===== config.mk =====
export PLATFORM = asap7
export DESIGN_NAME = mcycle_ctrl_flat
export DESIGN_NICKNAME = d
export VERILOG_FILES = /design/src/rtl/mcycle_ctrl_if.sv /design/src/rtl/mcycle_ctrl.sv /design/src/flat_wrapper.sv
export SDC_FILE = /design/constraint.sdc
export NUM_CORES = 1
export LEC_CHECK = 0
export CAP_MARGIN = 0
export CELL_PAD_IN_SITES_DETAIL_PLACEMENT = 0
export CELL_PAD_IN_SITES_GLOBAL_PLACEMENT = 1
export CORE_MARGIN = 1
export CORE_UTILIZATION = 46
export CORNER = TC
export CTS_CLUSTER_SIZE = 40
export DETAILED_ROUTE_END_ITERATION = 12
export DONT_BUFFER_PORTS = 1
export PLACE_DENSITY_LB_ADDON = 0.2
export SLEW_MARGIN = 40
export SYNTH_ARGS = -nofsm -noshare
export SYNTH_HDL_FRONTEND = slang
export SYNTH_SLANG_ARGS = --single-unit

===== constraint.sdc =====
# times in ps, capacitances in fF
create_clock -name CLK -period 720 [get_ports CLK]
set_input_delay 108 -clock CLK [delete_from_list [all_inputs] [get_ports CLK]]
set_output_delay 108 -clock CLK [all_outputs]
set_load 3 [all_outputs]

===== src/rtl/mcycle_ctrl_if.sv =====
// EX-stage <-> multiply/divide unit port bundle.
// The EX stage is the master; mcycle_ctrl is the slave.
interface mcycle_ctrl_if #(
  parameter int WIDTH = 32
);
  // Start is a request level, not a pulse: the op is taken in the IDLE cycle
  // where Start=1, Busy rises combinationally that same cycle and stays high
  // until the result registers. Done pulses for one cycle with Result valid.
  // Result then holds until the next completion. Start is ignored while
  // Busy or Done is high.
  logic             Start;
  logic [2:0]       MCycleOp;
  logic [WIDTH-1:0] Operand1;
  logic [WIDTH-1:0] Operand2;
  logic [WIDTH-1:0] Result;
  logic             Busy;
  logic             Done;

  modport master (
    output Start, MCycleOp, Operand1, Operand2,
    input  Result, Busy, Done
  );

  modport slave (
    input  Start, MCycleOp, Operand1, Operand2,
    output Result, Busy, Done
  );
endinterface


===== src/rtl/mcycle_ctrl.sv =====
// RV32M multiply/divide sequencer: radix-2 shift-add multiply and restoring
// divide on a shared 2W accumulator, one iteration per clock.
module mcycle_ctrl #(
  parameter int WIDTH = 32
) (
  input  logic         CLK,
  input  logic         RESETn,
  mcycle_ctrl_if.slave bus,
  output logic [1:0]   fsm_state
);
  localparam int CW = $clog2(WIDTH);

  typedef enum logic [1:0] {
    IDLE    = 2'd0,
    COMPUTE = 2'd1,
    DONE    = 2'd2
  } state_t;

  state_t             state;
  logic [2:0]         op_q;
  logic [WIDTH-1:0]   mcand_q;
  logic [2*WIDTH-1:0] acc_q;
  logic               neg_q;
  logic [CW-1:0]      count_q;
  logic [WIDTH-1:0]   result_q;
  logic               done_q;

  // Launch-time operand conditioning
  logic             s1, s2;
  logic             signed1, signed2;
  logic [WIDTH-1:0] abs1, abs2;
  logic             neg_launch;

  always_comb begin
    s1      = bus.Operand1[WIDTH-1];
    s2      = bus.Operand2[WIDTH-1];
    signed1 = (bus.MCycleOp == 3'b001) || (bus.MCycleOp == 3'b010) ||
              (bus.MCycleOp == 3'b100) || (bus.MCycleOp == 3'b110);
    signed2 = (bus.MCycleOp == 3'b001) || (bus.MCycleOp == 3'b100) ||
              (bus.MCycleOp == 3'b110);
    abs1    = (signed1 && s1) ? -bus.Operand1 : bus.Operand1;
    abs2    = (signed2 && s2) ? -bus.Operand2 : bus.Operand2;
    // Quotient of x/0 is all ones, so its sign correction is suppressed.
    case (bus.MCycleOp)
      3'b001:  neg_launch = s1 ^ s2;
      3'b010:  neg_launch = s1;
      3'b100:  neg_launch = (s1 ^ s2) & (|bus.Operand2);
      3'b110:  neg_launch = s1;
      default: neg_launch = 1'b0;
    endcase
  end

  // One iteration of either datapath
  logic [WIDTH:0]     mul_sum;
  logic [2*WIDTH-1:0] mul_next;
  logic [WIDTH:0]     shifted;
  logic [WIDTH:0]     trial;
  logic [2*WIDTH-1:0] div_next;
  logic [2*WIDTH-1:0] acc_next;

  always_comb begin
    mul_sum  = {1'b0, acc_q[2*WIDTH-1:WIDTH]} +
               (acc_q[0] ? {1'b0, mcand_q} : {(WIDTH+1){1'b0}});
    mul_next = {mul_sum, acc_q[WIDTH-1:1]};
    shifted  = {acc_q[2*WIDTH-1:WIDTH], acc_q[WIDTH-1]};
    trial    = shifted - {1'b0, mcand_q};
    // A failed subtract means shifted < divisor, so its top bit is zero.
    if (trial[WIDTH])
      div_next = {shifted[WIDTH-1:0], acc_q[WIDTH-2:0], 1'b0};
    else
      div_next = {trial[WIDTH-1:0], acc_q[WIDTH-2:0], 1'b1};
    acc_next = op_q[2] ? div_next : mul_next;
  end

  // Sign correction and half/quotient/remainder selection on the final step
  logic [2*WIDTH-1:0] prod;
  logic [WIDTH-1:0]   div_sel;
  logic [WIDTH-1:0]   div_res;
  logic [WIDTH-1:0]   final_res;

  always_comb begin
    prod    = neg_q ? -acc_next : acc_next;
    div_sel = op_q[1] ? acc_next[2*WIDTH-1:WIDTH] : acc_next[WIDTH-1:0];
    div_res = neg_q ? -div_sel : div_sel;
    if (op_q[2])
      final_res = div_res;
    else if (op_q[1:0] == 2'b00)
      final_res = prod[WIDTH-1:0];
    else
      final_res = prod[2*WIDTH-1:WIDTH];
  end

  always_ff @(posedge CLK) begin
    if (!RESETn) begin
      state    <= IDLE;
      op_q     <= '0;
      mcand_q  <= '0;
      acc_q    <= '0;
      neg_q    <= 1'b0;
      count_q  <= '0;
      result_q <= '0;
      done_q   <= 1'b0;
    end else begin
      done_q <= 1'b0;
      case (state)
        IDLE: begin
          if (bus.Start) begin
            op_q    <= bus.MCycleOp;
            neg_q   <= neg_launch;
            count_q <= CW'(WIDTH - 1);
            if (bus.MCycleOp[2]) begin
              mcand_q <= abs2;
              acc_q   <= {{WIDTH{1'b0}}, abs1};
            end else begin
              mcand_q <= abs1;
              acc_q   <= {{WIDTH{1'b0}}, abs2};
            end
            state <= COMPUTE;
          end
        end
        COMPUTE: begin
          acc_q <= acc_next;
          if (count_q == '0) begin
            result_q <= final_res;
            done_q   <= 1'b1;
            state    <= DONE;
          end else begin
            count_q <= count_q - 1'b1;
          end
        end
        DONE: begin
          // Start may still be high from the instruction now leaving E.
          state <= IDLE;
        end
        default: state <= IDLE;
      endcase
    end
  end

  assign bus.Busy   = (state == COMPUTE) || ((state == IDLE) && bus.Start && RESETn);
  assign bus.Done   = done_q;
  assign bus.Result = result_q;
  assign fsm_state  = state;
endmodule

===== src/flat_wrapper.sv =====
// flat-port wrapper written by rule: the top's interface ports become plain ports
module mcycle_ctrl_flat 
#(
  parameter int WIDTH = 32
)
  (CLK, RESETn, fsm_state, bus_Start, bus_MCycleOp, bus_Operand1, bus_Operand2, bus_Result, bus_Busy, bus_Done);
  mcycle_ctrl_if #(.WIDTH(WIDTH)) bus_i ();
  input  logic CLK;
  input  logic RESETn;
  output logic [1:0] fsm_state;
  input wire logic [$bits(bus_i.Start)-1:0] bus_Start;
  input wire logic [$bits(bus_i.MCycleOp)-1:0] bus_MCycleOp;
  input wire logic [$bits(bus_i.Operand1)-1:0] bus_Operand1;
  input wire logic [$bits(bus_i.Operand2)-1:0] bus_Operand2;
  output wire logic [$bits(bus_i.Result)-1:0] bus_Result;
  output wire logic [$bits(bus_i.Busy)-1:0] bus_Busy;
  output wire logic [$bits(bus_i.Done)-1:0] bus_Done;
  assign bus_i.Start = bus_Start;
  assign bus_i.MCycleOp = bus_MCycleOp;
  assign bus_i.Operand1 = bus_Operand1;
  assign bus_i.Operand2 = bus_Operand2;
  assign bus_Result = bus_i.Result;
  assign bus_Busy = bus_i.Busy;
  assign bus_Done = bus_i.Done;
  mcycle_ctrl #(.WIDTH(WIDTH)) u_core (.CLK(CLK), .RESETn(RESETn), .bus(bus_i), .fsm_state(fsm_state));
endmodule

==> results_dict.tcl, run 1 <==
set metrics [dict create \
    status "finished, final reports clean" \
    coreArea_um2 673 \
    die_w_um 28.0 \
    relSlewSlack 0.420 \
    critPathRequiredTime_ps 795 \
    cp.buffers_inverters 3 \
    slowest_delay_ps 79 \
    grt_overflow 0 \
    crit_fanout 65 \
    rsz0062_at_grt "false" \
    drt_pass1_iterations 4 \
    fill_cells 3586 \
    grt_usage 0.142 \
    nNetsFinal 2706 \
    start_util 0.463 \
    clockPowerShare 0.179 \
    drc_errors 0 \
    fmax_mhz 1410 \
    root_buffer "BUFx8" \
    final_area_um2 321 \
    numPortBuffers 0 \
    drtAntennaViolNets 0 \
    drt_wl_total_um 9630 \
    fin_crit_ps 708 \
    critPathCapture "u_core.bus.Result[22]$_SDFFE_PN0P_" \
    end_kind "register" \
    floorplan.die_area_um2 786 \
    initialDrtViolationCount 738 \
    drive_gt1_frac 0.439 \
    dpl.hpwl_um 7630 \
    intPower_w 0.00113 \
    rows 96 \
    grt_max_degree 120 \
    finalHoldViolations 0 \
    arrival_ps 783 \
    cts_sinks 140 \
    pre_cts_ws_ps 34.1 \
    fin_util 0.477 \
    worst_r2r_path_depth 17 \
    place_congestion 0.632 \
    netlist_instances 2736 \
    switchingPower_w 0.000851 \
    cp_cell_sequence "BUFx6f, BUFx10, OR5x1, AND3x1, OR4x1, OR4x1, AND4x1, XNOR2x2, OR2x2, OA31x2, AO21x1, BUFx3, AND3x1, AO31x2, XNOR2x2, OR2x2, OA211x2" \
    synth.yosys.seq_area_share 0.131 \
    grt_pass1_vias 22500 \
    peakVddDrop_mv 3.40 \
    clk_latency_ps 86 \
    synth_seq_cells 140 \
    synth_top_area_share 0.131 \
    crit_type "reg -> reg" \
    synth_nets 2808 \
    worst_slack_ps 12.1 \
    area_growth_pct 2.91 \
    grt_first_pass_wirelength_um 13800 \
    ys_async_sr_fraction 0 \
    max-cap-violations 0 \
    synthFlopType "DFFHQNx1" \
    yosysWarnings 1 \
    finalCritPeriodShare 0.983 \
    setup_viol 0 \
    postCtsSetupBuffers 0 \
    fin_setup_tns_ps 0 \
    postCtsResizedCells 0 \
    synthTopCellsByArea "DFFHQNx1, XNOR2x2, AND2x2, OA211x2, AO21x1" \
    syn_area_um2 312 \
    switching_share 0.431 \
    p_per_area_nw_per_um2 6160 \
    vias 26600 \
    die_h_um 28.0 \
    yosysUniqueCellTypes 51 \
    r2r_setup_slack_ps 12 \
    synth_top_cell_by_area "DFFHQNx1" \
    diodes 0 \
    syn_area_per_cell_um2 0.114 \
    setup.worst_path.start_class "register" \
    worst_path_dominant_cell_family "simple AND/OR/NAND/NOR gates" \
    avgViaCountPerCell 9.22 \
    combinationalPowerShare 0.652 \
    routedWlPerCell_um 3.34 \
    skew_ps 8.75 \
    worst-path-stages 17 \
    synthTopCellsByCount "AND2x2, AO21x1, BUFx2, XNOR2x2, OA21x2" \
    cts_hold_buf 0 \
    slew_viol_final 0 \
    dpl_cell_area_um2 312 \
    h-tree-depth 4 \
    numCtsBuffers 17 \
    cts_max_path_buffers 2 \
    yosysMostFrequentCell "AND2x2" \
    cpMaxStageDelayCell "DFFHQNx3" \
    power.leakage_nw 298 \
    hold-worst-slack_ps 41.2 \
    cts_tree "built" \
    clk_pin_slew_ps 13 \
    r2r_start "u_core.acc_q[0]$_SDFFE_PN0P_" \
    reg2reg_to "u_core.bus.Result[22]$_SDFFE_PN0P_" \
    hp-class "in -> reg" \
    tightest_slew_ps 186 \
    seq_power_share 0.169 \
    io-pin-count 106 \
    startpoint "u_core.acc_q[0]$_SDFFE_PN0P_" \
]
worst min path at each step:
stage	slack [ps]	end	start	depth (start not counted)
detailed placement	61	u_core.bus.Result[13]$_SDFFE_PN0P_	u_core.bus.Result[13]$_SDFFE_PN0P_	1
CTS	29	u_core.fsm_state[1]$_SDFFE_PN0P_	RESETn	1
finish	41	u_core.op_q[0]$_SDFFE_PN0P_	bus_MCycleOp[0]	1
floorplan	56	u_core.bus.Result[13]$_SDFFE_PN0P_	u_core.bus.Result[13]$_SDFFE_PN0P_	1
global placement	60	u_core.bus.Result[13]$_SDFFE_PN0P_	u_core.bus.Result[13]$_SDFFE_PN0P_	1
global route	35	u_core.count_q[1]$_SDFFE_PN0P_	RESETn	1
state kept, by name (all words and copies together), names as in the netlist:
signal	cells
u_core.bus.Result	32
u_core.fsm_state	2
u_core.count_q	5
u_core.bus.Done	1
u_core.acc_q	64
u_core.mcand_q	32
u_core.op_q	3
u_core.neg_q	1
area by class of cell:
type / count / area (um2) / area share
inverter: 149 / 6.58 / 0.0205
sequential: 140 / 40.9 / 0.127
multi-input combinational: 2206 / 246 / 0.767
clock inverter: 9 / 1.39 / 0.00432
tap: 241 / 7.03 / 0.0219
clock buffer: 23 / 7.38 / 0.0230
timing repair buffer: 120 / 11.5 / 0.0360
placed cells by master (no fill, tap or decap), drive strengths merged, types with 4 or more instances in the layout:
cell type    n
OA22        10
AND2       231
NAND2      160
INV        156
OA21       176
AOI211      44
AO22        20
AO31        19
OA31        12
NOR3        12
AO21       217
XOR2        62
MAJ         19
OR3        124
AO221       22
AO32        34
OR4         51
AO211        9
NOR2        96
DFFHQN     140
XNOR2      199
BUF        143
AND3       167
OR5         34
AND5        20
OR2         76
AND4        65
AOI221      10
NAND3        7
AOI22        4
OAI21       51
AOI21       52
OA211      167
OA33         9
OAI22       16
power by group through the flow:
stage	sequential [W]	clock, W	combinational [W]
after floorplan	0.000324	0	0.00113
after global placement	0.000339	0	0.00126
after detailed placement	0.000340	0	0.00127
after CTS	0.000333	0.000355	0.00127
after global routing	0.000336	0.000364	0.00133
final	0.000334	0.000355	0.00129
worst reg2reg max path, stage by stage (launching register included):
cell and delay, ps:
DFFHQNx3 79, BUFx6f 34, BUFx10 46, OR5x1 96, AND3x1 35, OR4x1 43
OR4x1 50, AND4x1 26, XNOR2x2 33, OR2x2 21, OA31x2 35, AO21x1 26
BUFx3 22, AND3x1 30, AO31x2 30, XNOR2x2 38, OR2x2 22, OA211x2 34
routing by layer:
metal | GRT usage | vias up | wire (um)
M1 | - | 9701 | -
M5 | 0.0205 | 4 | 153
M6 | 0 | 0 | 3
M3 | 0.287 | 1820 | 4720
M7 | 0 | - | 0
M2 | 0.328 | 15000 | 3620
M4 | 0.0514 | 149 | 1130
cell families (layout without fill, tap and decap cells):
kind of cell / count (synthesis) / count (layout) / synth area share
simple gates: 1043 / 1043 / 0.310
compound gates: 881 / 881 / 0.335
buf+inv: 390 / 301 / 0.0805
xor+xnor: 261 / 261 / 0.134
flops: 140 / 140 / 0.131
fa+ha+maj: 21 / 21 / 0.00930
metrics by stage:
step           power, W  std cells
2_1_floorplan   0.00146       2736
3_3_place_gp    0.00160       2850
3_5_place_dp    0.00161       2855
4_1_cts         0.00196       2887
5_1_grt         0.00203       2888
6_report        0.00198       2888
Note: power is estimated with default switching activity, not from simulation.
==> run 2, diff against run 1 <==
--- a/config.mk
+++ b/config.mk
@@ -14,8 +14,11 @@
 export CTS_CLUSTER_SIZE = 40
 export DETAILED_ROUTE_END_ITERATION = 12
 export DONT_BUFFER_PORTS = 1
+export GPL_ROUTABILITY_DRIVEN = 0
+export GPL_TIMING_DRIVEN = 0
 export PLACE_DENSITY_LB_ADDON = 0.2
 export SLEW_MARGIN = 40
 export SYNTH_ARGS = -nofsm -noshare
 export SYNTH_HDL_FRONTEND = slang
 export SYNTH_SLANG_ARGS = --single-unit
+export TNS_END_PERCENT = 50
==> run 2 against run 1 <==
Clock power decreased by 8.2%. Routed wire length is 13% higher. Critical path depth increased by 2. Final cell count increased by 4.5%. Global-route usage is 1.9 points higher. Die area did not move. Clock skew increased by 1.9 ps. Sequential share of layout area decreased by 0.32 points. First-iteration DRC count fell by 6.5%. Combinational power up 5%. Utilization rose by 1.1 points. Critical endpoint unchanged. Largest power group unchanged. Highest routed layer unchanged.
==> results_dict.tcl, run 2 (synthesized netlist as in run 1, its figures left out) <==
set metrics [dict create \
    io-pin-count 106 \
    h-tree-depth 4 \
    avgViaCountPerCell 9.36 \
    fmax_mhz 1410 \
    grt_most_used_layer "M2" \
    grt_max_degree 38 \
    cts_sinks 140 \
    start_util 0.463 \
    finalCritPeriodShare 0.988 \
    area_growth_pct 5.32 \
    coreArea_um2 673 \
    final_area_um2 328 \
    dpl.cell_count 2977 \
    fin_util 0.488 \
    p_total_w 0.00201 \
    diodes 0 \
    floorplan.die_area_um2 786 \
    routedWlPerCell_um 3.61 \
    peakVddDrop_mv 3.01 \
    min_to "u_core.op_q[0]$_SDFFE_PN0P_" \
    final_common_cell "AND2x2" \
    nNetsFinal 2835 \
    max-cap-violations 0 \
    grt_usage 0.161 \
    m2_usage 0.370 \
    hp-class "in -> reg" \
    grt_first_pass_wirelength_um 15400 \
    crit_type "reg -> reg" \
    worst_r2r_path_depth 19 \
    numCtsBuffers 17 \
    drc_errors 0 \
    final_cell_mix "AND2x2, AO21x1, XNOR2x2" \
    r2r_setup_slack_ps 9 \
    skew_ps 10.7 \
    end_kind "register" \
    relSlewSlack 0.660 \
    die_h_um 28.0 \
    p_per_area_nw_per_um2 6120 \
    rows 96 \
    rsz0062_at_grt "true" \
    finalNonFillerCells 3017 \
    fin_crit_ps 711 \
    initialDrtViolationCount 690 \
    regMostFlops "u_core.acc_q" \
    drtAntennaViolNets 0 \
    m3_usage 0.325 \
    r2r_start "u_core.mcand_q[0]$_SDFFE_PN0P_" \
    die_w_um 28.0 \
    vias 28300 \
    drive_gt1_frac 0.465 \
    crit_fanout 10 \
    grt_util_m4 0.0529 \
    min_from "bus_MCycleOp[0]" \
    drt_pass1_iterations 6 \
    fin_setup_tns_ps 0 \
    grt_overflow 0 \
    dpl.hpwl_um 9000 \
    arrival_ps 789 \
    power.leakage_nw 305 \
    tightest_slew_ps 109 \
    setup.worst_path.start_class "register" \
    setup_viol 0 \
    clk_pin_slew_ps 13 \
    cts_hold_buf 0 \
    hold-path-cell-count 1 \
    finalHoldViolations 0 \
    numPortBuffers 0 \
    drt_wl_total_um 10900 \
    largest_reg_flops 64 \
    grt_pass1_vias 24000 \
    clk_latency_ps 87 \
    cts_max_path_buffers 2 \
    status "finished, final reports clean" \
    cts_tree "built" \
    critPathRequiredTime_ps 798 \
    slew_viol_final 0 \
    root_buffer "BUFx8" \
    dpl_cell_area_um2 320 \
    reg2reg_to "u_core.bus.Result[22]$_SDFFE_PN0P_" \
]
## run 2: cell type report
| type | count | area [um2] |
|---|---|---|
| fillers | 3721 | 345 |
| repair buffers | 12 | 1.05 |
| plain buffers | 237 | 18.9 |
| clock buffers | 21 | 6.42 |
| clock inverters | 11 | 1.36 |
| flip-flops and latches | 140 | 40.8 |
| well taps | 241 | 7.03 |
| inverters | 149 | 6.52 |
| multi-input cells | 2206 | 246 |
## run 2: worst max-delay path by stage
stage,from,end
after global placement,u_core.acc_q[0]$_SDFFE_PN0P_,u_core.bus.Result[25]$_SDFFE_PN0P_
after floorplan,u_core.acc_q[0]$_SDFFE_PN0P_,u_core.bus.Result[25]$_SDFFE_PN0P_
after detailed placement,u_core.acc_q[0]$_SDFFE_PN0P_,u_core.bus.Result[25]$_SDFFE_PN0P_
final,u_core.mcand_q[0]$_SDFFE_PN0P_,u_core.bus.Result[22]$_SDFFE_PN0P_
after global routing,u_core.mcand_q[0]$_SDFFE_PN0P_,u_core.bus.Result[22]$_SDFFE_PN0P_
after CTS,u_core.acc_q[0]$_SDFFE_PN0P_,u_core.bus.Result[26]$_SDFFE_PN0P_
## run 2: power by group
| group | switching (W) | internal (W) | total, W |
|---|---|---|---|
| Clock | 0.000127 | 0.000199 | 0.000326 |
| Combinational | 0.000737 | 0.000624 | 0.00136 |
| Sequential | 0.0000315 | 0.000292 | 0.000323 |
## run 2: metal layers
metal / wire (um) / share of wire
M6: 68 / 0.0062
M2: 3960 / 0.36
M4: 1370 / 0.13
M3: 5240 / 0.48
M5: 270 / 0.025
M7: 0 / 0
## run 2: per-stage QoR
step	hold WS, ps	setup WS (ps)
final	41.0	8.88
after global routing	36.7	-1.34
after CTS	34.4	7.47
after detailed placement	60.3	-90.7
after global placement	59.6	-88.6
after floorplan	56.4	-1.27
## run 2: worst max-delay path, cell delays in order, from the launching register on
cell and delay (ps):
DFFHQNx1 49, BUFx2 31, INVx1 16, AND2x2 25, FAx1 32, MAJx2 35, MAJx2 27, AO21x2 28
AOI221x1 38, BUFx3 42, OA211x2 38, AO21x1 24, OR4x1 48, AOI221x1 35, AND4x2 58, AND4x2 47
AO31x2 31, XNOR2x2 37, OR2x2 22, OA211x2 34
## run 2: what timing repair did
item | CTS | global route
resized for setup | 5 | 11
setup endpoints to repair | 24 | 8
pin swaps | 7 | 5
setup buffers | 7 | 5
cloned | 0 | 0
==> run 3, diff against run 2 <==
==> constraint.sdc (replaced) <==
# times in ps, capacitances in fF
create_clock -name CLK -period 607 [get_ports CLK]
set_input_delay 91.05 -clock CLK [delete_from_list [all_inputs] [get_ports CLK]]
set_output_delay 91.05 -clock CLK [all_outputs]
set_load 3 [all_outputs]
==> run 3 against run 2 <==
Sequential power is 19% higher. The run now ends with negative setup slack unresolved. Critical path depth grew 3. Register-to-register slack lost 130 ps. Fmax decreased by 1.8%. Non-clock buffer count is 30 higher. Clock skew is 0.39 ps higher. Critical endpoint unchanged. Worst setup slack worse by 130 ps. Sequential cell count unchanged. Sequential share of layout area is 0.20 points lower. Final area rose by 1.6%. Utilization increased by 0.78 points. Final cell count increased by 0.99%.
==> results_dict.tcl, run 3 (synthesized netlist as in run 1, its figures left out) <==
set metrics [dict create \
    skew_ps 11.0 \
    slowest_delay_ps 61 \
    io-pin-count 106 \
    h-tree-depth 4 \
    slew_viol_final 0 \
    critPathCapture "u_core.bus.Result[22]$_SDFFE_PN0P_" \
    coreArea_um2 673 \
    grt_first_pass_wirelength_um 15500 \
    root_buffer "BUFx8" \
    finalCritPeriodShare 1.19 \
    max-cap-violations 0 \
    diodes 0 \
    dr_wl_m4_um 1470 \
    worst_slack_ps -117 \
    area_growth_pct 7.00 \
    fmax_mhz 1380 \
    numPortBuffers 0 \
    drive_gt1_frac 0.478 \
    clk_pin_slew_ps 13 \
    reg2reg_to "u_core.bus.Result[22]$_SDFFE_PN0P_" \
    r2r_setup_slack_ps -117 \
    drt_pass1_iterations 5 \
    cts_max_path_buffers 2 \
    drc_errors 0 \
    cts_sinks 140 \
    largest_reg_flops 64 \
    drtAntennaViolNets 0 \
    fill_cells 3718 \
    p_per_area_nw_per_um2 7320 \
    tightest_slew_ps 101 \
    rsz0062_at_grt "true" \
    violations "negative setup slack" \
    hp-class "in -> reg" \
    regArea_um2 40.8 \
    fin_setup_tns_ps -2656 \
    dpl.hpwl_um 9010 \
    setup.worst_path.start_class "register" \
    drt_wl_total_um 11100 \
    m3_length_um 5360 \
    grt_max_degree 19 \
    startpoint "u_core.acc_q[0]$_SDFFE_PN0P_" \
    rows 96 \
    grt_pass1_vias 23900 \
    worst_r2r_path_depth 22 \
    crit_fanout 5 \
    routedWlPerCell_um 3.64 \
    cts_hold_buf 0 \
    cts_tree "built" \
    avgViaCountPerCell 9.43 \
    arrival_ps 799 \
    multi_input_area_um2 248 \
    hold-worst-slack_ps 22.2 \
    floorplan.die_area_um2 786 \
    die_h_um 28.0 \
    nNetsFinal 2865 \
    vias 28700 \
    status "finished with violations" \
    start_util 0.463 \
    critPathRequiredTime_ps 682 \
    m2_length_um 3980 \
    regMostFlops "u_core.acc_q" \
    cpMaxStageDelayCell "DFFHQNx1" \
    grt_usage 0.163 \
    setup_viol 32 \
    relSlewSlack 0.684 \
    hold-path-cell-count 1 \
    pre_cts_ws_ps -202 \
    final_common_cell "AND2x2" \
    cpMostUsedCell "BUFx12f" \
    end_kind "register" \
    power.leakage_nw 314 \
    grt_overflow 0 \
    initialDrtViolationCount 663 \
    final_cell_mix "AND2x2, AO21x1, XNOR2x2" \
    finalHoldViolations 0 \
    fin_crit_ps 724 \
    r2r_start "u_core.acc_q[0]$_SDFFE_PN0P_" \
    crit_type "reg -> reg" \
    numCtsBuffers 17 \
    die_w_um 28.0 \
    cp_cell_sequence "BUFx6f, BUFx12f, BUFx12f, BUFx12f, OR2x2, FAx1, INVx1, OA21x2, OR3x1, AO33x2, BUFx6f, AO21x1, AOI21x1, OA21x2, OR4x1, AND4x1, AND4x2, AND4x1, AO31x2, XNOR2x2, OR2x2, OA211x2" \
    clk_latency_ps 87 \
    peakVddDrop_mv 3.27 \
]
## run 3: cell type report
cell class              instances  share of cell area
plain buffers                 238              0.0582
repair buffers                 41              0.0120
inverters                     149              0.0197
clock buffers                  22              0.0207
well taps                     241              0.0211
multi-input cells            2206               0.742
clock inverters                10             0.00380
flip-flops and latches        140               0.122
## run 3: critical path, delay by kind of cell (launching register included)
family / cells / cell delay [ps]
and+or+nand+nor: 7 / 232
adders and majority gates: 1 / 31
buffers and inverters: 6 / 125
AOI/OAI and AO/OA: 7 / 213
xor gates and xnor gates: 1 / 37
DFF: 1 / 61
## run 3: metal layers
layer,track usage,share of wire,up-vias
M2,0.364,0.36,16100
M6,0,0.0015,0
M5,0.0307,0.024,18
M3,0.329,0.48,2394
M1,-,-,10000
M4,0.0672,0.13,207
M7,0,0,-
## run 3: where the power goes
part	switching, W	total (W)	internal, W
clock	0.000150	0.000404	0.000254
sequential	0.0000379	0.000384	0.000346
combinational	0.000889	0.00165	0.000765
## run 3: timing repair
item / in CTS / in global routing
gates cloned: 1 / 0
gates resized for setup: 32 / 12
setup buffers: 35 / 5
endpoints found under the setup margin: 44 / 35
pin swaps: 45 / 26
## run 3: stage by stage
stage          instance area (um2)  std cells  power [W]  utilization
2_1_floorplan                  314       2736    0.00173            -
3_3_place_gp                   321       2977    0.00197        0.476
3_5_place_dp                   321       2977    0.00197        0.476
4_1_cts                        333       3042    0.00240        0.494
5_1_grt                        334       3047    0.00249        0.496
6_report                       334       3047    0.00244        0.496
## run 3: how the worst min path moves through the flow
stage                                    endpoint  slack (ps)                          startpoint
5_1_grt               u_core.op_q[0]$_SDFFE_PN0P_          15                     bus_MCycleOp[0]
4_1_cts               u_core.op_q[0]$_SDFFE_PN0P_          14                     bus_MCycleOp[0]
6_report              u_core.op_q[0]$_SDFFE_PN0P_          22                     bus_MCycleOp[0]
3_5_place_dp   u_core.bus.Result[13]$_SDFFE_PN0P_          60  u_core.bus.Result[13]$_SDFFE_PN0P_
3_3_place_gp   u_core.bus.Result[13]$_SDFFE_PN0P_          59  u_core.bus.Result[13]$_SDFFE_PN0P_
2_1_floorplan  u_core.bus.Result[13]$_SDFFE_PN0P_          56  u_core.bus.Result[13]$_SDFFE_PN0P_
